===== config.mk =====
export PLATFORM = asap7
export DESIGN_NAME = song_player
export DESIGN_NICKNAME = d
export VERILOG_FILES = /design/src/rtl/song_player_pkg.sv /design/src/rtl/song_player_beat_counter.sv /design/src/rtl/song_player.sv
export SDC_FILE = /design/constraint.sdc
export NUM_CORES = 1
export LEC_CHECK = 0
export ABC_CLOCK_PERIOD_IN_PS = 230
export BUFFER_PORTS_ARGS = -buffer_cell BUFx2_ASAP7_75t_R
export CAP_MARGIN = 10
export CORE_MARGIN = 1
export CORE_UTILIZATION = 53
export CORNER = BC
export DETAILED_ROUTE_END_ITERATION = 7
export GPL_TIMING_DRIVEN = 0
export PLACE_DENSITY = 0.79
export SYNTH_ARGS = -nofsm -noshare
export SYNTH_HDL_FRONTEND = slang
export SYNTH_SLANG_ARGS = --single-unit

===== constraint.sdc =====
# times in ps, capacitances in fF
create_clock -name clk -period 230 [get_ports clk]
set_input_delay 0 -clock clk [delete_from_list [all_inputs] [get_ports clk]]
set_output_delay 0 -clock clk [all_outputs]
set_load 2 [all_outputs]

===== src/rtl/song_player_pkg.sv =====
// song_player_pkg: shared widths, default octave, FSM states and length-to-ticks mapping
package song_player_pkg;
  localparam int SONG_BITS   = 2;
  localparam int OCTAVE_BITS = 3;
  localparam int NOTE_BITS   = 4;
  localparam int LENGTH_BITS = 2;
  localparam logic [OCTAVE_BITS-1:0] DEF_OCTAVE = 3'b100;
  typedef enum logic [2:0] {IDLE, FETCH, WAIT_ROM, PLAY, GAP} state_t;
  function automatic logic [7:0] len_ticks(input logic [LENGTH_BITS-1:0] code);
    return 8'd1 << code;
  endfunction
endpackage


===== src/rtl/song_player_beat_counter.sv =====
// song_player_beat_counter: loadable down-counter stepped by unpaused beat ticks
module song_player_beat_counter #(
  parameter int DUR_BITS = 4
) (
  input  logic                clk,
  input  logic                rst,
  input  logic                load,
  input  logic [DUR_BITS-1:0] load_val,
  input  logic                tick,
  input  logic                pause,
  output logic                zero
);
  logic [DUR_BITS-1:0] cnt;
  always_ff @(posedge clk)
    if (rst) cnt <= '0;
    else if (load) cnt <= load_val;
    else if (tick && !pause && cnt != '0) cnt <= cnt - DUR_BITS'(1);
  assign zero = cnt == '0;
endmodule


===== src/rtl/song_player.sv =====
// song_player: walks a song's note table, playing each entry for its beat count then a one-beat gap
// STDY_PLAYER_LOOP_EN: when defined the song restarts from entry 0 instead of returning to IDLE
module song_player
  import song_player_pkg::*;
#(
  parameter int CNT_BITS = 6,
  parameter int DUR_BITS = 4
) (
  input  logic                   clk,
  input  logic                   rst_n,
  input  logic                   en,
  input  logic                   start,
  input  logic                   pause,
  input  logic                   tick,
  input  logic [SONG_BITS-1:0]   song_sel,
  output logic [SONG_BITS-1:0]   rom_song,
  output logic [CNT_BITS-1:0]    rom_addr,
  input  logic [OCTAVE_BITS-1:0] rom_octave,
  input  logic [NOTE_BITS-1:0]   rom_note,
  input  logic [LENGTH_BITS-1:0] rom_length,
  input  logic [CNT_BITS-1:0]    rom_track,
  output logic [OCTAVE_BITS-1:0] octave,
  output logic [NOTE_BITS-1:0]   note,
  output logic [LENGTH_BITS-1:0] length,
  output logic                   note_valid,
  output logic                   busy,
  output logic                   done
);
  state_t state;
  logic [CNT_BITS-1:0] idx, track;
  logic load, zero, clr;
  logic [DUR_BITS-1:0] load_val;
  assign clr = rst_n || !en;
  assign rom_addr = idx;
  // the same counter times the note and then the one-beat gap
  assign load = state == WAIT_ROM || (state == PLAY && zero);
  assign load_val = state == WAIT_ROM ? DUR_BITS'(len_ticks(rom_length)) : DUR_BITS'(1);
  song_player_beat_counter #(.DUR_BITS(DUR_BITS)) u_beat (
    .clk(clk), .rst(clr), .load(load), .load_val(load_val),
    .tick(tick), .pause(pause), .zero(zero)
  );
  always_ff @(posedge clk)
    if (clr) begin
      state <= IDLE;
      idx <= '0;
      track <= '0;
      rom_song <= '0;
      octave <= DEF_OCTAVE;
      note <= '0;
      length <= '0;
      note_valid <= 1'b0;
      busy <= 1'b0;
      done <= 1'b0;
    end else begin
      done <= 1'b0;
      case (state)
        IDLE: if (start) begin
          rom_song <= song_sel;
          idx <= '0;
          busy <= 1'b1;
          state <= FETCH;
        end
        FETCH: state <= WAIT_ROM;
        WAIT_ROM: begin
          octave <= rom_octave;
          note <= rom_note;
          length <= rom_length;
          track <= rom_track;
          note_valid <= rom_note != '0 && !pause;
          state <= PLAY;
        end
        PLAY: begin
          note_valid <= !zero && note != '0 && !pause;
          if (zero) state <= GAP;
        end
        GAP: if (zero) begin
          if (idx < track) begin
            idx <= idx + CNT_BITS'(1);
            state <= FETCH;
          end else begin
            done <= 1'b1;
`ifdef STDY_PLAYER_LOOP_EN
            idx <= '0;
            state <= FETCH;
`else
            busy <= 1'b0;
            state <= IDLE;
`endif
          end
        end
        default: state <= IDLE;
      endcase
    end
endmodule

==> flow_metrics.py, run 1 <==
metrics = {
    "synth": {
        "synth.distinct_cells": 34,
        "yosysWarnings": 1,
        "syn_nets": 221,
        "syn_inst": 198,
        "synth-seq-cells": 33,
        "avgSynthCellArea_sq_um": 0.126,
        "synth_area_leaders": "DFFHQNx1, OA211x2, INVx1",
        "yosys.area.top_type": "DFFHQNx1",
        "synth_area_sq_um": 25.0,
        "netlist.area_leader.share": 0.386,
        "yosysSeqAreaShare": 0.386,
    },
    "clocking": {
        "cts_setup_buffers": 0,
        "cts.clk_slew.worst_paths_ps": 27,
        "cts_tree": "built",
        "ctsHtreeMaxLevel": 2,
        "cts_buffers": 5,
        "clock-sinks": 33,
        "cts_resized": 0,
        "clk_latency_ps": 40,
        "clockBufferDepth": 2,
        "cts-root-buf": "BUFx2",
        "cts_hold_buf": 39,
    },
    "sta": {
        "worst-slew-pin-transition_ps": 65.1,
        "clock_skew_ps": 4.31,
        "hold_violations": 0,
        "tns_ps": 0,
        "report.final.slew_viol_count": 0,
        "fin_crit_ps": 218,
        "setup_viol": 0,
        "period_share": 0.946,
        "rsz0062_at_grt": "no",
        "max_slew_margin": 0.797,
        "fmax_ghz": 4.60,
    },
    "finish": {
        "syn2layout_area_growth_pct": 33.5,
        "drive_above_1_share": 0.551,
        "nFillCells": 226,
        "final_util": 0.725,
        "final_nets": 309,
        "antenna_cells": 0,
        "fin_cells": 337,
    },
    "worst_setup_path": {
        "max_stage_delay_ps": 57,
        "r2r-start": "u_beat.cnt[0]$_SDFFE_PP0P_",
        "worst_path_max_delay_cell": "DFFHQNx1",
        "crit_type": "flop to flop",
        "crit_top_cell": "OA21x2",
        "start_kind": "flop",
        "crit_chain": "AND4x2 -> AND2x4 -> OA21x2 -> OA221x2 -> AND5x1 -> OA21x2",
        "path_max_fanout": 8,
        "crit_start": "u_beat.cnt[0]$_SDFFE_PP0P_",
        "cp.required_ps": 261,
        "critical_path_arrival_ps": 249,
        "critPathCaptureType": "flop",
    },
    "placement": {
        "place.gp.congestion": 0.504,
        "hpwl_um": 368,
        "port_buffers": 42,
        "dp_cells": 290,
    },
    "floorplan": {
        "die_w_um": 8.86,
        "coreArea_sq_um": 45.9,
        "rows": 25,
        "die_y_um": 8.86,
        "die-area_sq_um": 78.5,
        "boundaryPins": 43,
        "start_util": 0.543,
    },
    "pwr": {
        "p_per_area_nw_per_um2": 14100,
        "power.internal_mw": 0.355,
        "switching_power_mw": 0.115,
        "p_comb_frac": 0.141,
        "swShare": 0.244,
        "p_clk_frac": 0.388,
        "max-vdd-ir-drop_uv": 3730,
        "p_seq_frac": 0.471,
        "leakage_nw": 22.2,
    },
    "job": {
        "maxCapViolations": 0,
    },
    "route": {
        "post_drt_wl_per_cell_um": 1.54,
        "dr_total_vias": 2065,
        "drt_iter0_markers": 16,
        "routed_wl_um": 520,
        "ant_nets": 0,
        "drc": 0,
        "drt-vias-per-instance": 6.13,
        "dr.pass1.iters": 2,
    },
    "global_routing": {
        "m3_usage": 0.180,
        "grt_max_degree": 12,
        "use_m2": 0.176,
        "grt.m4_usage": 0.0386,
        "grt_pass1_vias": 2039,
        "grt-ovfl-total": 0,
        "grt_pass1_wl_um": 869,
        "grt.busiest_layer": "M3",
        "track_usage": 0.0873,
    },
    "outcome": {
        "status": "finished clean",
    },
    "worst_hold_path": {
        "min_path_type": "input pin to flop",
        "hold_start": "start",
    },
}
## flip-flops by register name, summed over array words and instances (netlist names)
| name | count |
|---|---|
| rom_addr | 6 |
| track | 6 |
| note | 4 |
| u_beat.cnt | 4 |
| octave | 3 |
| state | 3 |
| length | 2 |
| rom_song | 2 |
| busy | 1 |
| done | 1 |
| note_valid | 1 |
## through the flow
step                      power, mW  setup WS (ps)  hold WS, ps  instance area, sq um
after CTS                     0.469           16.1        0.667                  33.3
after global placement        0.282           16.1         22.4                  29.5
after global routing          0.480           10.3        0.369                  33.3
final                         0.470           12.4         1.89                  33.3
after floorplan               0.267           24.5         11.0                  25.0
after detailed placement      0.282           15.5         22.6                  29.5
## power by group through the flow
stage                     Sequential [mW]  Clock, mW  Combinational (mW)
after floorplan                     0.230          0              0.0371
after global placement              0.230          0              0.0519
after detailed placement            0.230          0              0.0520
after CTS                           0.221      0.182              0.0657
after global routing                0.221      0.189              0.0690
final                               0.221      0.182              0.0662
## final timing paths
kind                                                  to  slack (ps)  cells past startpoint
worst max-delay path            rom_addr[2]$_SDFFE_PP0P_          12                      6
worst min-delay path                   busy$_SDFFE_PP0P_           2                      4
worst max register to register  rom_addr[2]$_SDFFE_PP0P_          12                      6
worst min register to register         busy$_SDFFE_PP0P_          44                      1
## cells by family (layout without fill, tap and decap cells)
family | Yosys count | count (layout) | synth area share
xor gates and xnor gates | 4 | 4 | 0.0257
DFF | 33 | 33 | 0.386
AOI/OAI and AO/OA | 56 | 56 | 0.262
buffers and inverters | 38 | 127 | 0.0777
and+or+nand+nor | 66 | 66 | 0.244
adders and majority gates | 1 | 1 | 0.00526
## synth_stat cells, drive strengths merged
master  instances
OA21           10
AOI221          1
AO32            1
OA222           1
OAI21           4
XOR2            3
AND4            5
NOR3            1
NOR2            6
OR3             7
OR4             3
INV            32
AND2            9
OAI22           1
AOI211          1
AND5            1
AO22            3
MAJ             1
OA211          20
OA221           1
BUF             6
NAND2          15
AO21            8
XNOR2           1
DFFHQN         33
AOI21           5
OR2            14
AND3            5
## layer usage
layer  wire (um)  part of all wire
M4            47             0.090
M5            20             0.038
M2           195              0.38
M3           257              0.49
M6             0                 0
M7             0                 0
## layout make-up
type                       count  area [sq um]  share of cell area
multi-input combinational    127          13.4               0.402
sequential                    33          9.62               0.289
timing repair buffer          81          5.90               0.177
tap                           50          1.46              0.0438
inverter                      32          1.41              0.0425
clock buffer                   7         0.919              0.0276
buffer                         6         0.525              0.0158
clock inverter                 1        0.0729             0.00219
## placed cells by master (no fill, tap or decap), drive strengths merged, types with 4 or more instances in the layout
cell	n
BUF	94
DFFHQN	33
INV	33
OA211	20
NAND2	15
OR2	14
OA21	10
AND2	9
AO21	8
OR3	7
NOR2	6
AND3	5
AOI21	5
AND4	5
OAI21	4
## critical path: cells and delay by family, from the launching register on
| family | cells | cell delay [ps] |
|---|---|---|
| AND/OR/NAND/NOR | 3 | 90 |
| AO/OA/AOI/OAI | 3 | 59 |
| flip-flops | 1 | 57 |
No activity file was read; power rests on OpenSTA's default activity.
==> run 2: changes to the inputs <==
--- a/config.mk
+++ b/config.mk
@@ -8,12 +8,14 @@
 export ABC_CLOCK_PERIOD_IN_PS = 230
 export BUFFER_PORTS_ARGS = -buffer_cell BUFx2_ASAP7_75t_R
 export CAP_MARGIN = 10
+export CELL_PAD_IN_SITES_DETAIL_PLACEMENT = 1
+export CELL_PAD_IN_SITES_GLOBAL_PLACEMENT = 1
 export CORE_MARGIN = 1
-export CORE_UTILIZATION = 53
+export CORE_UTILIZATION = 42
 export CORNER = BC
 export DETAILED_ROUTE_END_ITERATION = 7
 export GPL_TIMING_DRIVEN = 0
-export PLACE_DENSITY = 0.79
+export PLACE_DENSITY_LB_ADDON = 0.1
 export SYNTH_ARGS = -nofsm -noshare
 export SYNTH_HDL_FRONTEND = slang
 export SYNTH_SLANG_ARGS = --single-unit
==> run 2 against run 1 <==
Effect of this change:
- register-to-register slack better by 3 ps
- count of clock-buffer cells in the layout up 1
- hold slack better by 1.3 ps
- maximum frequency up 1.5%
- critical endpoint unchanged
- largest power group unchanged
- highest routed layer unchanged
==> flow_metrics.py, run 2 (synthesized netlist as in run 1, its figures left out) <==
metrics = {
    "finish": {
        "final_nets": 308,
        "final_area_sq_um": 33.3,
        "final_cell_mix": "BUFx2, DFFHQNx1, INVx1",
        "fin_cells": 342,
        "final_common_cell": "BUFx2",
        "antenna_cells": 0,
        "syn2layout_area_growth_pct": 33.2,
        "drive_above_1_share": 0.549,
    },
    "clocking": {
        "cts.clk_slew.worst_paths_ps": 24,
        "clock-sinks": 33,
        "cts-root-buf": "BUFx2",
        "cts_tree": "built",
        "cts_buffers": 5,
        "clk_latency_ps": 38,
        "ctsHtreeMaxLevel": 2,
        "clockBufferDepth": 2,
        "cts_resized": 0,
    },
    "worst_setup_path": {
        "worst_path_max_delay_cell": "DFFHQNx1",
        "rrSetupSlack_ps": 16,
        "r2r-end": "rom_addr[2]$_SDFFE_PP0P_",
        "crit_family": "simple AND/OR/NAND/NOR gates",
        "worst-path-buf-inv": 0,
        "crit_top_cell": "OA21x2",
        "cp.required_ps": 261,
        "max_stage_delay_ps": 56,
        "path_max_fanout": 8,
        "start_kind": "flop",
        "ff2ff_path_depth": 6,
        "crit_type": "flop to flop",
        "critPathCaptureType": "flop",
        "r2r-start": "u_beat.cnt[0]$_SDFFE_PP0P_",
        "crit_chain": "AND4x2 -> AND2x4 -> OA21x2 -> OA221x2 -> AND5x1 -> OA21x2",
        "critical_path_arrival_ps": 246,
    },
    "global_routing": {
        "grt_pass1_vias": 2068,
        "grt-ovfl-total": 0,
        "grt_pass1_wl_um": 937,
        "grt_max_degree": 11,
        "track_usage": 0.0767,
    },
    "route": {
        "dr_wl_m3_um": 286,
        "m2Wirelength_um": 227,
        "m4RoutedLength_um": 33,
        "drt_iter0_markers": 15,
        "ant_nets": 0,
        "drc": 0,
        "dr_total_vias": 2062,
        "post_drt_wl_per_cell_um": 1.68,
        "routed_wl_um": 576,
        "drt-vias-per-instance": 6.03,
        "dr.pass1.iters": 4,
    },
    "placement": {
        "hpwl_um": 402,
        "place_area_sq_um": 29.7,
        "place.gp.congestion": 0.527,
        "port_buffers": 42,
        "dp_cells": 296,
    },
    "pwr": {
        "leakage_nw": 22.0,
        "max-vdd-ir-drop_uv": 4350,
        "p_per_area_nw_per_um2": 13400,
    },
    "sta": {
        "report.final.slew_viol_count": 0,
        "worst-slew-pin-transition_ps": 68.1,
        "clock_skew_ps": 3.57,
        "fmax_ghz": 4.66,
        "hold_violations": 0,
        "setup_viol": 0,
        "max_slew_margin": 0.787,
        "tns_ps": 0,
        "period_share": 0.932,
        "whs_ps": 3.22,
        "rsz0062_at_grt": "no",
        "fin_crit_ps": 214,
    },
    "floorplan": {
        "die_w_um": 9.71,
        "die-area_sq_um": 94.3,
        "boundaryPins": 43,
        "die_y_um": 9.71,
        "start_util": 0.431,
        "rows": 28,
        "coreArea_sq_um": 58.0,
    },
    "worst_hold_path": {
        "hold-path-endpoint": "busy$_SDFFE_PP0P_",
        "min_path_type": "input pin to flop",
        "hold_start": "start",
        "whs_path_depth": 4,
    },
    "outcome": {
        "status": "finished clean",
    },
    "job": {
        "maxCapViolations": 0,
    },
}
-- run 2: changes by cell type in the layout (fill, tap and decap cells not counted), sizes merged --
cell  before  now
INV       33   32
-- run 2: routing by layer --
layer / up-vias / GRT usage / share of wire
M6: 0 / 0 / 0
M4: 32 / 0.0287 / 0.057
M2: 1106 / 0.158 / 0.39
M1: 852 / - / -
M3: 72 / 0.157 / 0.50
M5: 0 / 0.0290 / 0.050
M7: - / 0 / 0
-- run 2: layout make-up --
type                    count  area (sq um)
well taps                  56          1.63
fillers                   462          24.7
plain buffers               6         0.525
clock buffers               8         0.831
flip-flops and latches     33          9.62
multi-input cells         127          13.4
repair buffers             80          5.83
inverters                  32          1.41
-- run 2: worst reg2reg max path: stages (launching register included) --
cell	delay, ps
DFFHQNx1	56
AND4x2	41
AND2x4	18
OA21x2	15
OA221x2	27
AND5x1	34
OA21x2	16
-- run 2: power breakdown --
part / internal, mW / switching [mW] / total, mW
Sequential: 0.219 / 0.00203 / 0.221
Combinational: 0.0359 / 0.0306 / 0.0665
Clock: 0.0793 / 0.0780 / 0.157
Total: 0.334 / 0.111 / 0.445
-- run 2: timing repair --
item	CTS	global route
setup buffers	0	0
hold buffers	38	0
endpoints found under the hold margin	22	0
endpoints found under the setup margin	0	0
-- run 2: worst max-delay path by stage --
stage,from,end,slack (ps),depth (start not counted)
final,u_beat.cnt[0]$_SDFFE_PP0P_,rom_addr[2]$_SDFFE_PP0P_,16,6
after CTS,u_beat.cnt[0]$_SDFFE_PP0P_,rom_addr[2]$_SDFFE_PP0P_,16,6
after global routing,u_beat.cnt[0]$_SDFFE_PP0P_,rom_addr[2]$_SDFFE_PP0P_,10,6
after detailed placement,u_beat.cnt[0]$_SDFFE_PP0P_,rom_addr[2]$_SDFFE_PP0P_,14,6
after floorplan,u_beat.cnt[0]$_SDFFE_PP0P_,rom_addr[2]$_SDFFE_PP0P_,24,6
after global placement,u_beat.cnt[0]$_SDFFE_PP0P_,rom_addr[2]$_SDFFE_PP0P_,13,6
-- run 2: through the flow --
stage | total power, mW | utilization | worst slack (ps)
global placement | 0.283 | 0.512 | 13.5
global route | 0.456 | 0.574 | 10.1
detailed placement | 0.283 | 0.512 | 13.5
CTS | 0.445 | 0.574 | 16.0
floorplan | 0.267 | - | 24.5
finish | 0.445 | 0.574 | 15.6
==> run 3: changes to the inputs <==
--- a/config.mk
+++ b/config.mk
@@ -16,6 +16,7 @@
 export DETAILED_ROUTE_END_ITERATION = 7
 export GPL_TIMING_DRIVEN = 0
 export PLACE_DENSITY_LB_ADDON = 0.1
+export RECOVER_POWER = 100
 export SYNTH_ARGS = -nofsm -noshare
 export SYNTH_HDL_FRONTEND = slang
 export SYNTH_SLANG_ARGS = --single-unit
==> run 3 against run 2 <==
Effect of this change:
- cell count unchanged
- utilization decreased by 0.075 points
- sequential share of layout area about the same
- via count about the same
- sequential power about the same
- power about the same
- hold slack about the same
- clock power about the same
- count of clock-buffer cells in the layout unchanged
- critical endpoint unchanged
- largest cell class unchanged
- highest routed layer unchanged
==> flow_metrics.py, run 3 (synthesized netlist as in run 1, its figures left out) <==
metrics = {
    "outcome": {
        "status": "finished clean",
    },
    "global_routing": {
        "grt_max_degree": 11,
        "track_usage": 0.0767,
        "grt_pass1_wl_um": 937,
        "grt_pass1_vias": 2068,
        "grt-ovfl-total": 0,
    },
    "floorplan": {
        "die-area_sq_um": 94.3,
        "die_w_um": 9.71,
        "boundaryPins": 43,
        "rows": 28,
        "start_util": 0.431,
        "die_y_um": 9.71,
        "coreArea_sq_um": 58.0,
    },
    "sta": {
        "fin_crit_ps": 218,
        "setup_viol": 0,
        "max_slew_margin": 0.787,
        "report.final.slew_viol_count": 0,
        "hold_violations": 0,
        "rsz0062_at_grt": "no",
        "clock_skew_ps": 3.46,
        "worst-slew-pin-transition_ps": 68.2,
        "tns_ps": 0,
        "period_share": 0.947,
        "fmax_ghz": 4.59,
    },
    "worst_setup_path": {
        "crit_top_cell": "OA21x2",
        "worst_path_max_delay_cell": "DFFHQNx1",
        "crit_chain": "AND4x1 -> AND2x4 -> OA21x2 -> OA221x2 -> AND5x1 -> OA21x2",
        "worst-path-buf-inv": 0,
        "cp.required_ps": 262,
        "crit_start": "u_beat.cnt[0]$_SDFFE_PP0P_",
        "start_kind": "flop",
        "r2r-start": "u_beat.cnt[0]$_SDFFE_PP0P_",
        "critPathCaptureType": "flop",
        "crit_family": "simple AND/OR/NAND/NOR gates",
        "critical_path_arrival_ps": 249,
        "crit_type": "flop to flop",
        "path_max_fanout": 8,
        "max_stage_delay_ps": 56,
    },
    "route": {
        "drt_iter0_markers": 8,
        "ant_nets": 0,
        "routed_wl_um": 578,
        "m4RoutedLength_um": 32,
        "drc": 0,
        "dr_wl_m3_um": 287,
        "dr.pass1.iters": 4,
        "m2Wirelength_um": 229,
        "drt-vias-per-instance": 6.02,
        "dr_total_vias": 2060,
        "post_drt_wl_per_cell_um": 1.69,
    },
    "pwr": {
        "p_per_area_nw_per_um2": 13400,
        "total_power_mw": 0.445,
        "leakage_nw": 21.9,
        "max-vdd-ir-drop_uv": 4370,
    },
    "job": {
        "maxCapViolations": 0,
    },
    "clocking": {
        "clock-sinks": 33,
        "cts_buffers": 5,
        "ctsHtreeMaxLevel": 2,
        "clk_latency_ps": 38,
        "cts_resized": 0,
        "cts-root-buf": "BUFx2",
        "cts_tree": "built",
        "clockBufferDepth": 2,
        "cts_hold_buf": 38,
        "cts_setup_buffers": 0,
        "cts.clk_slew.worst_paths_ps": 24,
    },
    "finish": {
        "drive_above_1_share": 0.542,
        "syn2layout_area_growth_pct": 33.1,
        "final_cell_mix": "BUFx2, DFFHQNx1, INVx1",
        "final_common_cell": "BUFx2",
        "final_nets": 308,
        "nFillCells": 461,
        "multi_input_area_sq_um": 13.4,
        "antenna_cells": 0,
        "register_area_sq_um": 9.62,
    },
    "worst_hold_path": {
        "min_path_type": "input pin to flop",
        "hold_start": "start",
    },
    "placement": {
        "place.gp.congestion": 0.527,
        "hpwl_um": 402,
        "port_buffers": 42,
    },
}
## run 3: through the flow
stage          utilization  setup WS [ps]  hold slack, ps  cell area (sq um)  std cells
3_3_place_gp         0.512           13.5            22.5               29.7        296
2_1_floorplan            -           24.5            11.0               25.0        198
4_1_cts              0.574           16.0            1.85               33.3        342
6_report             0.573           12.2            3.19               33.2        342
3_5_place_dp         0.512           13.5            22.6               29.7        296
5_1_grt              0.573           7.07            1.86               33.2        342
## run 3: cell type report
type | instances | share of cell area
Inverter | 32 | 0.0421
Buffer | 6 | 0.0154
Timing Repair Buffer | 80 | 0.176
Sequential cell | 33 | 0.290
Clock buffer | 8 | 0.0250
Tap cell | 56 | 0.0492
Multi-Input combinational cell | 127 | 0.403
## run 3: path summary, 6_finish.rpt
path / end / slack (ps) / cells after the start
hold / removal: busy$_SDFFE_PP0P_ / 3 / 4
hold reg to reg: busy$_SDFFE_PP0P_ / 43 / 1
setup reg to reg: rom_addr[2]$_SDFFE_PP0P_ / 12 / 6
setup / recovery: rom_addr[2]$_SDFFE_PP0P_ / 12 / 6
## run 3: report_power, final
part,total [mW],internal [mW],switching [mW],leakage [nW]
registers,0.221,0.219,0.00201,5.39
clock network,0.158,0.0793,0.0783,0.620
logic,0.0662,0.0356,0.0305,15.8
## run 3: worst reg2reg max path, stage by stage (launching register included)
cell      delay, ps
DFFHQNx1         56
AND4x1           42
AND2x4           20
OA21x2           16
OA221x2          28
AND5x1           34
OA21x2           16
## run 3: routing by layer
metal | part of all wire | track usage | vias to the layer above
M6 | 0 | 0 | 0
M7 | 0 | 0 | -
M1 | - | - | 852
M2 | 0.40 | 0.158 | 1106
M4 | 0.055 | 0.0287 | 32
M5 | 0.050 | 0.0290 | 0
M3 | 0.50 | 0.157 | 70
